### src/rtl/gsens_spi_reader_if.sv
`default_nettype none
// ============================================================================
// Module   : gsens_spi_reader_if
// Brief    : SPI pins and sample outputs of the accelerometer reader.
// Revision : 1.0 - initial release
// ============================================================================
interface gsens_spi_reader_if;
  logic       spi_cs_n;
  logic       spi_sclk;
  logic       spi_mosi;
  logic       spi_miso;
  logic [9:0] sample;
  logic       sample_valid;
  logic       init_done;
  logic       overrun;

  modport master (
    output spi_cs_n, spi_sclk, spi_mosi, sample, sample_valid, init_done, overrun,
    input  spi_miso
  );

  modport slave (
    input  spi_cs_n, spi_sclk, spi_mosi, sample, sample_valid, init_done, overrun,
    output spi_miso
  );
endinterface
`default_nettype wire

### src/rtl/gsens_spi_reader.sv
`default_nettype none
// ============================================================================
// Module   : gsens_spi_reader
// Brief    : Mode-3 SPI master that configures an ADXL345 and periodically
//            burst-reads one axis into a 10-bit two's-complement sample.
// Revision : 1.0 - initial release
// ============================================================================
module gsens_spi_reader #(
  parameter int         CLK_DIV       = 25,
  parameter int         SAMPLE_PERIOD = 50000,
  parameter logic [7:0] AXIS_REG      = 8'h32
) (
  input  wire logic          clk,
  input  wire logic          rst,
  gsens_spi_reader_if.master bus
);
  localparam int                 c_GAP       = 2 * CLK_DIV;
  localparam int                 c_DIV_W     = $clog2(c_GAP);
  localparam int                 c_PER_W     = $clog2(SAMPLE_PERIOD);
  localparam logic [c_DIV_W-1:0] c_DIV_LAST  = c_DIV_W'(CLK_DIV - 1);
  localparam logic [c_DIV_W-1:0] c_GAP_LAST  = c_DIV_W'(c_GAP - 1);
  localparam logic [c_PER_W-1:0] c_PER_LAST  = c_PER_W'(SAMPLE_PERIOD - 1);
  localparam logic [15:0]        c_FMT_FRAME = 16'h3100;
  localparam logic [15:0]        c_PWR_FRAME = 16'h2D08;
  localparam logic [7:0]         c_RD_CMD    = 8'hC0 | AXIS_REG;

  typedef enum logic [1:0] {S_INIT_FMT, S_INIT_PWR, S_IDLE, S_READ} state_t;
  typedef enum logic [2:0] {PH_GAP, PH_SETUP, PH_LOW, PH_HIGH, PH_HOLD} phase_t;

  state_t               r_state, w_state;
  phase_t               r_phase, w_phase;
  logic [c_DIV_W-1:0]   r_div, w_div;
  logic [4:0]           r_bits, w_bits;
  logic [23:0]          r_tx, w_tx;
  logic [15:0]          r_rx, w_rx;
  logic [c_PER_W-1:0]   r_per, w_per;
  logic                 r_pending, w_pending;
  logic                 r_cs_n, w_cs_n;
  logic                 r_sclk, w_sclk;
  logic                 r_mosi, w_mosi;
  logic [9:0]           r_sample, w_sample;
  logic                 r_valid, w_valid;
  logic                 r_init_done, w_init_done;
  logic                 r_overrun, w_overrun;
  logic                 w_div_last, w_gap_ok, w_tick, w_start_read;

  assign w_div_last = (r_div == c_DIV_LAST);
  assign w_gap_ok   = (r_div == c_GAP_LAST);
  assign w_tick     = (r_per == c_PER_LAST);

  always_comb begin
    w_state      = r_state;
    w_phase      = r_phase;
    w_div        = r_div + 1'b1;
    w_bits       = r_bits;
    w_tx         = r_tx;
    w_rx         = r_rx;
    w_cs_n       = r_cs_n;
    w_sclk       = r_sclk;
    w_mosi       = r_mosi;
    w_sample     = r_sample;
    w_valid      = 1'b0;
    w_init_done  = r_init_done;
    w_start_read = 1'b0;

    case (r_phase)
      PH_GAP: begin
        // Counter saturates so CS_N high time is at least the full gap.
        w_div = w_gap_ok ? r_div : r_div + 1'b1;
        if (w_gap_ok && (r_state != S_IDLE || r_pending)) begin
          w_phase = PH_SETUP;
          w_div   = '0;
          w_cs_n  = 1'b0;
          case (r_state)
            S_INIT_FMT: begin w_tx = {c_FMT_FRAME, 8'h00}; w_bits = 5'd16; end
            S_INIT_PWR: begin w_tx = {c_PWR_FRAME, 8'h00}; w_bits = 5'd16; end
            default: begin
              w_tx         = {c_RD_CMD, 16'h0000};
              w_bits       = 5'd24;
              w_state      = S_READ;
              w_start_read = 1'b1;
            end
          endcase
        end
      end
      PH_SETUP, PH_HIGH: begin
        if (w_div_last) begin
          w_div = '0;
          if (r_bits == 5'd0) begin
            w_phase = PH_HOLD;
          end else begin
            w_phase = PH_LOW;
            w_sclk  = 1'b0;
            w_mosi  = r_tx[23];
            w_tx    = {r_tx[22:0], 1'b0};
          end
        end
      end
      PH_LOW: begin
        if (w_div_last) begin
          w_phase = PH_HIGH;
          w_div   = '0;
          w_sclk  = 1'b1;
          w_rx    = {r_rx[14:0], bus.spi_miso};
          w_bits  = r_bits - 5'd1;
        end
      end
      PH_HOLD: begin
        if (w_div_last) begin
          w_phase = PH_GAP;
          w_div   = '0;
          w_cs_n  = 1'b1;
          w_mosi  = 1'b0;
          case (r_state)
            S_INIT_FMT: w_state = S_INIT_PWR;
            S_INIT_PWR: begin w_state = S_IDLE; w_init_done = 1'b1; end
            default: begin
              // r_rx[15:8] = DATA0, r_rx[7:0] = DATA1
              w_state  = S_IDLE;
              w_sample = {r_rx[1:0], r_rx[15:8]};
              w_valid  = 1'b1;
            end
          endcase
        end
      end
      default: w_phase = PH_GAP;
    endcase

    w_per     = w_tick ? '0 : r_per + 1'b1;
    w_pending = (r_pending && !w_start_read) || (w_tick && r_init_done);
    w_overrun = r_overrun || (w_tick && r_pending);
  end

  always_ff @(posedge clk) begin
    if (rst) begin
      r_state     <= S_INIT_FMT;
      r_phase     <= PH_GAP;
      r_div       <= '0;
      r_bits      <= '0;
      r_tx        <= '0;
      r_rx        <= '0;
      r_per       <= '0;
      r_pending   <= 1'b0;
      r_cs_n      <= 1'b1;
      r_sclk      <= 1'b1;
      r_mosi      <= 1'b0;
      r_sample    <= '0;
      r_valid     <= 1'b0;
      r_init_done <= 1'b0;
      r_overrun   <= 1'b0;
    end else begin
      r_state     <= w_state;
      r_phase     <= w_phase;
      r_div       <= w_div;
      r_bits      <= w_bits;
      r_tx        <= w_tx;
      r_rx        <= w_rx;
      r_per       <= w_per;
      r_pending   <= w_pending;
      r_cs_n      <= w_cs_n;
      r_sclk      <= w_sclk;
      r_mosi      <= w_mosi;
      r_sample    <= w_sample;
      r_valid     <= w_valid;
      r_init_done <= w_init_done;
      r_overrun   <= w_overrun;
    end
  end

  assign bus.spi_cs_n     = r_cs_n;
  assign bus.spi_sclk     = r_sclk;
  assign bus.spi_mosi     = r_mosi;
  assign bus.sample       = r_sample;
  assign bus.sample_valid = r_valid;
  assign bus.init_done    = r_init_done;
  assign bus.overrun      = r_overrun;
endmodule
`default_nettype wire

### src/flat_wrapper.sv
// flat-port wrapper written by rule: the top's interface ports become plain ports
module gsens_spi_reader_flat 
#(
  parameter int         CLK_DIV       = 25,
  parameter int         SAMPLE_PERIOD = 50000,
  parameter logic [7:0] AXIS_REG      = 8'h32
)
  (clk, rst, bus_spi_cs_n, bus_spi_sclk, bus_spi_mosi, bus_sample, bus_sample_valid, bus_init_done, bus_overrun, bus_spi_miso);
  gsens_spi_reader_if bus_i ();
  input  wire logic clk;
  input  wire logic rst;
  output wire logic [$bits(bus_i.spi_cs_n)-1:0] bus_spi_cs_n;
  output wire logic [$bits(bus_i.spi_sclk)-1:0] bus_spi_sclk;
  output wire logic [$bits(bus_i.spi_mosi)-1:0] bus_spi_mosi;
  output wire logic [$bits(bus_i.sample)-1:0] bus_sample;
  output wire logic [$bits(bus_i.sample_valid)-1:0] bus_sample_valid;
  output wire logic [$bits(bus_i.init_done)-1:0] bus_init_done;
  output wire logic [$bits(bus_i.overrun)-1:0] bus_overrun;
  input wire logic [$bits(bus_i.spi_miso)-1:0] bus_spi_miso;
  assign bus_spi_cs_n = bus_i.spi_cs_n;
  assign bus_spi_sclk = bus_i.spi_sclk;
  assign bus_spi_mosi = bus_i.spi_mosi;
  assign bus_sample = bus_i.sample;
  assign bus_sample_valid = bus_i.sample_valid;
  assign bus_init_done = bus_i.init_done;
  assign bus_overrun = bus_i.overrun;
  assign bus_i.spi_miso = bus_spi_miso;
  gsens_spi_reader #(.CLK_DIV(CLK_DIV), .SAMPLE_PERIOD(SAMPLE_PERIOD), .AXIS_REG(AXIS_REG)) u_core (.clk(clk), .rst(rst), .bus(bus_i));
endmodule
### config.mk
export PLATFORM = ihp-sg13g2
export DESIGN_NAME = gsens_spi_reader_flat
export DESIGN_NICKNAME = d
export VERILOG_FILES = /design/src/rtl/gsens_spi_reader_if.sv /design/src/rtl/gsens_spi_reader.sv /design/src/flat_wrapper.sv
export SDC_FILE = /design/constraint.sdc
export NUM_CORES = 1
export LEC_CHECK = 0
export ABC_AREA = 1
export CAP_MARGIN = 20
export CORE_MARGIN = 22
export CORE_UTILIZATION = 55
export CTS_CLUSTER_SIZE = 8
export DETAILED_ROUTE_END_ITERATION = 8
export DONT_BUFFER_PORTS = 1
export PLACE_DENSITY = 0.79
export RECOVER_POWER = 25
export SYNTH_ARGS = -nofsm -noshare
export SYNTH_HDL_FRONTEND = slang
export SYNTH_SLANG_ARGS = --single-unit
### constraint.sdc
create_clock -name clk -period 1.4 [get_ports clk]
set_input_delay 0.42 -clock clk [delete_from_list [all_inputs] [get_ports clk]]
set_output_delay 0.42 -clock clk [all_outputs]
set_load 0.05 [all_outputs]
==> results of run 1 <==
area by class of cell:
type	instances	area [sq um]
Sequential cell	78	3820
Fill cell	540	3780
Multi-Input combinational cell	241	2220
Tie cell	78	566
Clock buffer	17	392
Inverter	66	363
Timing Repair Buffer	31	274
Clock inverter	2	10.9
routing by layer:
metal   wire length, um  up-vias
Metal1                -     1532
Metal2             5270     1246
Metal3             4120       54
Metal4              310        2
Metal5                6        -
power by group:
group          total [mW]  internal, mW  switching [mW]
registers            3.07          3.06          0.0164
clock network        1.42         0.865           0.556
logic               0.127        0.0377          0.0889
cell usage after synthesis:
| master | instances |
|---|---|
| dfrbpq_1 | 78 |
| inv_1 | 66 |
| a21oi_1 | 57 |
| o21ai_1 | 45 |
| nor2_1 | 42 |
| nand2_1 | 30 |
| nor3_1 | 23 |
| buf_1 | 11 |
| nand3_1 | 8 |
| nor4_1 | 7 |
| nor3_2 | 5 |
| nor2b_1 | 4 |
| a221oi_1 | 3 |
| nand4_1 | 3 |
| a22oi_1 | 2 |
| and2_1 | 2 |
| buf_2 | 2 |
| nand2_2 | 2 |
| xnor2_1 | 2 |
| a21o_1 | 1 |
| nand2b_2 | 1 |
| nand3b_1 | 1 |
| nor2_2 | 1 |
| nor2b_2 | 1 |
| or2_1 | 1 |
| tiehi | 1 |
worst max path at each step:
stage / startpoint / endpoint / slack, ns / cells after the start
after CTS: u_core.r_bits[0]$_SDFFE_PP0P_ / u_core.r_tx[14]$_SDFFE_PP0P_ / 0.02 / 10
after detailed placement: u_core.r_bits[0]$_SDFFE_PP0P_ / u_core.r_tx[14]$_SDFFE_PP0P_ / 0.007 / 10
after global routing: u_core.r_div[4]$_SDFFE_PP0P_ / u_core.r_bits[0]$_SDFFE_PP0P_ / -0.02 / 10
after floorplan: u_core.r_per[0]$_SDFF_PP0_ / u_core.r_per[15]$_SDFF_PP0_ / 0.09 / 9
final: u_core.r_per[0]$_SDFF_PP0_ / u_core.r_per[15]$_SDFF_PP0_ / 0.09 / 10
after global placement: u_core.r_div[3]$_SDFFE_PP0P_ / u_core.r_tx[14]$_SDFFE_PP0P_ / 0.11 / 11
cells by family after synthesis:
logic type	count (synthesis)	share of synthesized area, %
other cells	1	0.113
simple gates	131	17.5
xor+xnor	2	0.450
flops	78	59.3
compound gates	108	15.6
buf+inv	79	7.09
stage by stage:
step	area, sq um	cells	worst slack [ns]
floorplan	7010	476	0.0935
global placement	7130	489	0.108
detailed placement	7130	489	0.00696
CTS	7550	509	0.0238
global route	7650	513	-0.0198
finish	7650	513	0.0878
worst register-to-register path, stage delays in order (launching register included):
cell      delay, ns
dfrbpq_1       0.21
nand2_2        0.08
nor3_2         0.09
nand4_1        0.12
buf_4          0.11
nor3_2         0.07
nand3_1        0.12
nor3_2         0.17
nand2_2        0.09
nand2b_2       0.04
nor2b_2        0.09
state kept, by name, indices dropped and copies added (netlist names):
register and count:
u_core.bus.init_done 1, u_core.bus.sample_valid 1, u_core.bus.spi_sclk 1, u_core.r_tx 13
u_core.r_div 6, u_core.r_pending 1, u_core.bus.spi_mosi 1, u_core.r_per 16
u_core.r_bits 5, u_core.r_phase 3, u_core.bus.spi_cs_n 1, u_core.r_rx 16
u_core.bus.overrun 1, u_core.r_state 2, u_core.bus.sample 10
repair_timing:
| item | 4_1_cts | 5_1_grt |
|---|---|---|
| pin swaps | 1 | 3 |
| gates cloned | 0 | 0 |
| resized for setup | 1 | 14 |
| setup endpoints to repair | 7 | 40 |
| setup buffers | 1 | 4 |
==> summary.md, run 1 <==
| Metric | Value |
|---|---|
| Synthesis Warnings | `1` |
| Chip width | `152 um` |
| HP Start | `rst` |
| Die height | `152 um` |
| Worst-Margin Slew | `roughly 0.27 ns` |
| #FFs+latches synth | `78` |
| Setup CP Type | `reg -> reg` |
| Final hold slack | `roughly 0.14 ns` |
| Critical Path End Type | `flop` |
| Worst vdd ir | `between 8 and 9 mV` |
| Routed Antenna Nets | `0` |
| CP Data Arrival Time | `1.53 ns` |
| Yosys top cell area share | `59.3%` |
| Required @ worst endpoint | `1.61 ns` |
| GRT Metal2 Usage | `15.3%` |
| Reg2Reg Setup Slack | `0.09 ns` |
| WP buf/inv | `1` |
| First-pass GRT wire length | `around 16000 um` |
| Starting Density | `between 50% and 60%` |
| Antenna diodes | `0` |
| Synth unique cells | `26` |
| Fmax | `762 MHz` |
| Clock Tree Buf Depth | `2` |
| Via count | `2834` |
| Failing checks | `fanout limit` |
| Clk_skew | `0.00451 ns` |
| Reg2reg end | `u_core.r_per[15]$_SDFF_PP0_` |
| Crit-path max FO | `4` |
| Final core occ | `about two thirds` |
| Leading area contributor after synthesis | `dfrbpq_1` |
| Period utilization | `between 90% and 100%` |
| Clk slew on worst S/H paths | `0.04 ns` |
| Drt via density | `5.52` |
| Top cells by area, synth | `dfrbpq_1 (59%), a21oi_1 (8.0%), o21ai_1 (6.3%)` |
| Initial drt markers | `80` |
| RSZ-0062 raised after global routing | `true` |
| TAP cells | `0` |
| Final Setup Violations | `0` |
| Die Area | `0.0232 sq mm` |
| Most frequent cells in the layout | `dfrbpq_1 (78), tiehi (78), inv_1 (66)` |
| Largest net degree at the start of global routing | `29` |
| Tot GR Track Use | `5.96%` |
| Worst Hold End | `u_core.r_pending$_SDFF_PP0_` |
| GRT Residual Overflow | `0` |
| HPWL Detailed | `roughly 7300 um` |
| Hold Violations, Final | `0` |
| CTS H-tree depth | `4` |
| Top Family by Delay on Critical Path | `simple AND/OR/NAND/NOR gates` |
| Metal3 usage | `a little under a tenth` |
| Max incr delay on CP | `0.21 ns` |
| Final net count | `516` |
| Syn Area/Cell | `16.2 sq um` |
| Pwr Total | `~4.6 mW` |
| Top Ports | `19` |
| Total CTS buffers | `17` |
| Hold Buf Count CTS | `0` |
| Global-route Metal4 utilization | `0.137%` |
| Pwr Density | `604 mW/mm^2` |
| Clock period minus worst slack | `1.31 ns` |
| Root Buffer Master | `buf_4` |
| CTS tree | `built` |
| Startpoint class of the critical path | `flop` |
| Area Overhead vs Synth | `18.6%` |
| Port Buffers | `0` |
| Vias in the first global route | `approximately 2900` |
| Core Region | `0.0114 sq mm` |
| Hold/Removal Path Class | `in -> reg` |
| DR WL/cell | `18.9 um` |
| Max_slew headroom | `89.2%` |
| Max-fanout violation count | `1` |
| Seq/Total Area, Yosys | `59.3%` |
| Critical R2R Launch | `u_core.r_per[0]$_SDFF_PP0_` |
| Initial antenna violation count | `0` |
| Leakage | `about 270 nW` |
| GR peak layer | `Metal2` |
| Drt first pass iters | `4` |
| Hold Crit Depth | `1` |
| Row Count | `28` |
| Most used cell along the critical path | `nor3_2` |
| Outcome | `finished, violations left` |
| Max-cap violation count | `0` |
| Drc violations | `0` |
| Share of cells above drive strength 1 | `9.36%` |
| Routability cong. | `0.481` |
| Total wire length | `roughly 9700 um` |
| Setup total negative slack | `0 ns` |
| Post-Syn Instances | `399` |
| Slew Limit Fails | `0` |
| Reg2Reg Depth | `10` |
| Crit path cell chain | `nand2_2 > nor3_2 > nand4_1 > buf_4 > nor3_2 > nand3_1 > nor3_2 > nand2_2 > nand2b_2 > nor2b_2` |
| Crit-path slowest cell | `dfrbpq_1` |
| Clock Latency Late Sink | `between 0.3 and 0.4 ns` |
| Mapped cell area | `0.00645 sq mm` |
| Clock sinks | `78` |
No activity file was read; power rests on OpenSTA's default activity.
==> run 2, diff against run 1 <==
- CORE_UTILIZATION: 55 -> 61
- PLACE_DENSITY: 0.79 -> 0.83
- clock period: 1.4 -> 1.29 ns (I/O delays scaled with it)
==> run 2 against run 1 <==
  * The flow still finishes with violations (fanout limit)
  * Power is 9.3% higher
  * Fmax is 1.8% higher
  * Critical path type unchanged
  * Global-route usage grew 0.91 points
  * Sequential share of layout area fell by 1.3 points
  * Worst hold slack got worse by 0.031 ns
  * Wire length up 9.9%
  * Clock skew is 0.00083 ns higher
  * Cell area up 2.8%
  * Largest cell class unchanged
  * Largest power group unchanged
  * First-iteration DRC count increased to 2.7 times the previous value
==> summary.md, run 2 (same netlist as run 1, synthesis figures left out) <==
| Metric | Value |
|---|---|
| Crit path cell chain | `nand2_2 > nor3_2 > nand4_1 > buf_1 > nor3_2 > nand2_2 > nor4_2 > nor2_1 > nor3_2` |
| GRT Metal2 Usage | `18.5% (+3.2 points)` |
| Most used cell along the critical path | `nor3_2` |
| Worst-Margin Slew | `0.275 ns (+0.00279 ns)` |
| Leading cell type in the layout, fill and taps excluded | `tiehi` |
| Clk slew on worst S/H paths | `0.03 ns (about the same)` |
| Starting Density | `61.5% (+5.1 points)` |
| Outcome | `finished, violations left` |
| Metal3 usage | `9.83% (+0.65 points)` |
| HPWL Detailed | `7410 um (+1.1%)` |
| Slew Limit Fails | `0 (unchanged)` |
| RSZ-0062 raised after global routing | `true` |
| TAP cells | `0 (unchanged)` |
| Final Setup Violations | `0 (unchanged)` |
| Leakage | `204 nW (-26%)` |
| Pwr Density | `642 mW/mm^2 (+6.3%)` |
| Port Buffers | `0 (unchanged)` |
| Hold Violations, Final | `0 (unchanged)` |
| Hold Buf Count CTS | `0 (unchanged)` |
| Share of cells above drive strength 1 | `13.3% (+4.0 points)` |
| Reg2Reg Setup Slack | `0.001 ns (-0.09 ns)` |
| Crit-path slowest cell | `dfrbpq_2` |
| Top Family by Delay on Critical Path | `simple AND/OR/NAND/NOR gates` |
| First-pass GRT wire length | `16700 um (+3.9%)` |
| Period utilization | `99.9% (+6.2 points)` |
| Pwr Total | `5.05 mW (+9.3%)` |
| Failing checks | `fanout limit` |
| Most frequent cells in the layout | `tiehi (78), dfrbpq_1 (73), inv_1 (60)` |
| Startpoint class of the critical path | `flop` |
| Routability cong. | `0.504 (+4.7%)` |
| CTS tree | `built` |
| Clock sinks | `78 (unchanged)` |
| Routed Antenna Nets | `0 (unchanged)` |
| Core Region | `0.0105 sq mm (-8.3%)` |
| Worst vdd ir | `5.08 mV (-38%)` |
| Vias in the first global route | `2872 (+0.42%)` |
| Max-fanout violation count | `1 (unchanged)` |
| Initial drt markers | `216 (+170%)` |
| Max_slew headroom | `89.0% (-0.11 points)` |
| Hold/Removal Path Class | `in -> reg` |
| Required @ worst endpoint | `1.50 ns (-0.11 ns)` |
| Root Buffer Master | `buf_4` |
| DR WL/cell | `20.1 um (+6.0%)` |
| Via count | `2970 (+4.8%)` |
| Dpl ws | `-0.0599 ns (-0.0668 ns)` |
| Final WS setup | `0.00101 ns (-0.0867 ns)` |
| Clock Latency Late Sink | `0.34 ns (about the same)` |
| Critical Path End Type | `flop` |
| GR peak layer | `Metal2` |
| WP buf/inv | `1 (unchanged)` |
| Setup total negative slack | `0 ns (unchanged)` |
| Largest net degree at the start of global routing | `29 (unchanged)` |
| Tot GR Track Use | `6.88% (+0.91 points)` |
| CP Data Arrival Time | `1.50 ns (-0.03 ns)` |
| Die Area | `0.0216 sq mm (-7.0%)` |
| Antenna diodes | `0 (unchanged)` |
| Drt via density | `5.58 (+1.1%)` |
| Row Count | `27 (-3.6%)` |
| Final net count | `535 (+3.7%)` |
| Max incr delay on CP | `0.19 ns (-0.02 ns)` |
| Area Overhead vs Synth | `21.9%` |
| Total CTS buffers | `17 (unchanged)` |
| Global-route Metal4 utilization | `0.325% (+0.19 points)` |
| Clock Tree Buf Depth | `2 (unchanged)` |
| Drt first pass iters | `4 (unchanged)` |
| Clk_skew | `0.00534 ns (+0.000832 ns)` |
| GRT Residual Overflow | `0 (unchanged)` |
| Die height | `147 um (-3.6%)` |
| Drc violations | `0 (unchanged)` |
| Chip width | `147 um (-3.6%)` |
| Initial antenna violation count | `0 (unchanged)` |
| Biggest regs | `u_core.r_per x16, u_core.r_rx x16, u_core.r_tx x13` |
| Total wire length | `10700 um (+9.9%)` |
| Setup CP Type | `reg -> reg` |
| Crit-path max FO | `3 (-1)` |
| Top Ports | `19 (unchanged)` |
| Fmax | `776 MHz (+1.8%)` |
| Max-cap violation count | `0 (unchanged)` |
| Clock period minus worst slack | `1.29 ns (-0.0233 ns)` |
| CTS H-tree depth | `4 (unchanged)` |
-- run 2: cell count changes in the layout (fill, tap and decap cells not counted), moves of 3 or more --
cell / delta
inv_2: +5
buf_1: +16
dfrbpq_1: -5
dfrbpq_2: +5
nor3_2: +3
buf_2: +3
nor3_1: -3
inv_1: -6
-- run 2: routing by layer --
metal	part of all wire (%)	up-vias	wire, um
Metal1	-	1570	-
Metal5	0.13	-	14
Metal3	38	87	4010
Metal2	57	1310	6050
Metal4	5.6	3	598
-- run 2: where the power goes --
group | switching, mW | internal [mW]
Combinational | 0.112 | 0.0595
Sequential | 0.0161 | 3.32
Clock | 0.606 | 0.938
Total | 0.734 | 4.32
-- run 2: worst reg2reg max path: stages (launching register included) --
cell	delay (ns)
dfrbpq_2	0.19
nand2_2	0.07
nor3_2	0.08
nand4_1	0.18
buf_1	0.12
nor3_2	0.13
nand2_2	0.10
nor4_2	0.15
nor2_1	0.08
nor3_2	0.06
-- run 2: final timing paths --
kind / start / endpoint / cells after the start
setup / recovery: u_core.r_per[0]$_SDFF_PP0_ / u_core.r_per[13]$_SDFF_PP0_ / 9
hold / removal: rst / u_core.r_pending$_SDFF_PP0_ / 1
setup reg to reg: u_core.r_per[0]$_SDFF_PP0_ / u_core.r_per[13]$_SDFF_PP0_ / 9
hold reg to reg: u_core.r_per[0]$_SDFF_PP0_ / u_core.r_per[0]$_SDFF_PP0_ / 1
-- run 2: per-stage QoR --
step / utilization, % / hold slack, ns / cell area, sq um / instances
floorplan: - / 0.259 / 7010 / 476
global placement: 68.3 / 0.269 / 7160 / 497
detailed placement: 68.3 / 0.274 / 7160 / 497
CTS: 73.0 / 0.110 / 7650 / 520
global route: 75.0 / 0.0879 / 7860 / 532
finish: 75.0 / 0.109 / 7860 / 532
-- run 2: cell type report --
| cell class | count | area (sq um) |
|---|---|---|
| flip-flops and latches | 78 | 3830 |
| fillers | 455 | 2620 |
| multi-input cells | 241 | 2270 |
| tie cells | 78 | 566 |
| repair buffers | 50 | 417 |
| clock buffers | 17 | 392 |
| inverters | 66 | 377 |
| clock inverters | 2 | 10.9 |
-- run 2: what timing repair did --
| action | CTS | global route |
|---|---|---|
| setup buffers | 4 | 12 |
| endpoints found under the setup margin | 26 | 65 |
| pin swaps | 3 | 19 |
| endpoints found under the hold margin | 0 | 0 |
| gates resized for setup | 10 | 34 |
| cloned | 0 | 0 |
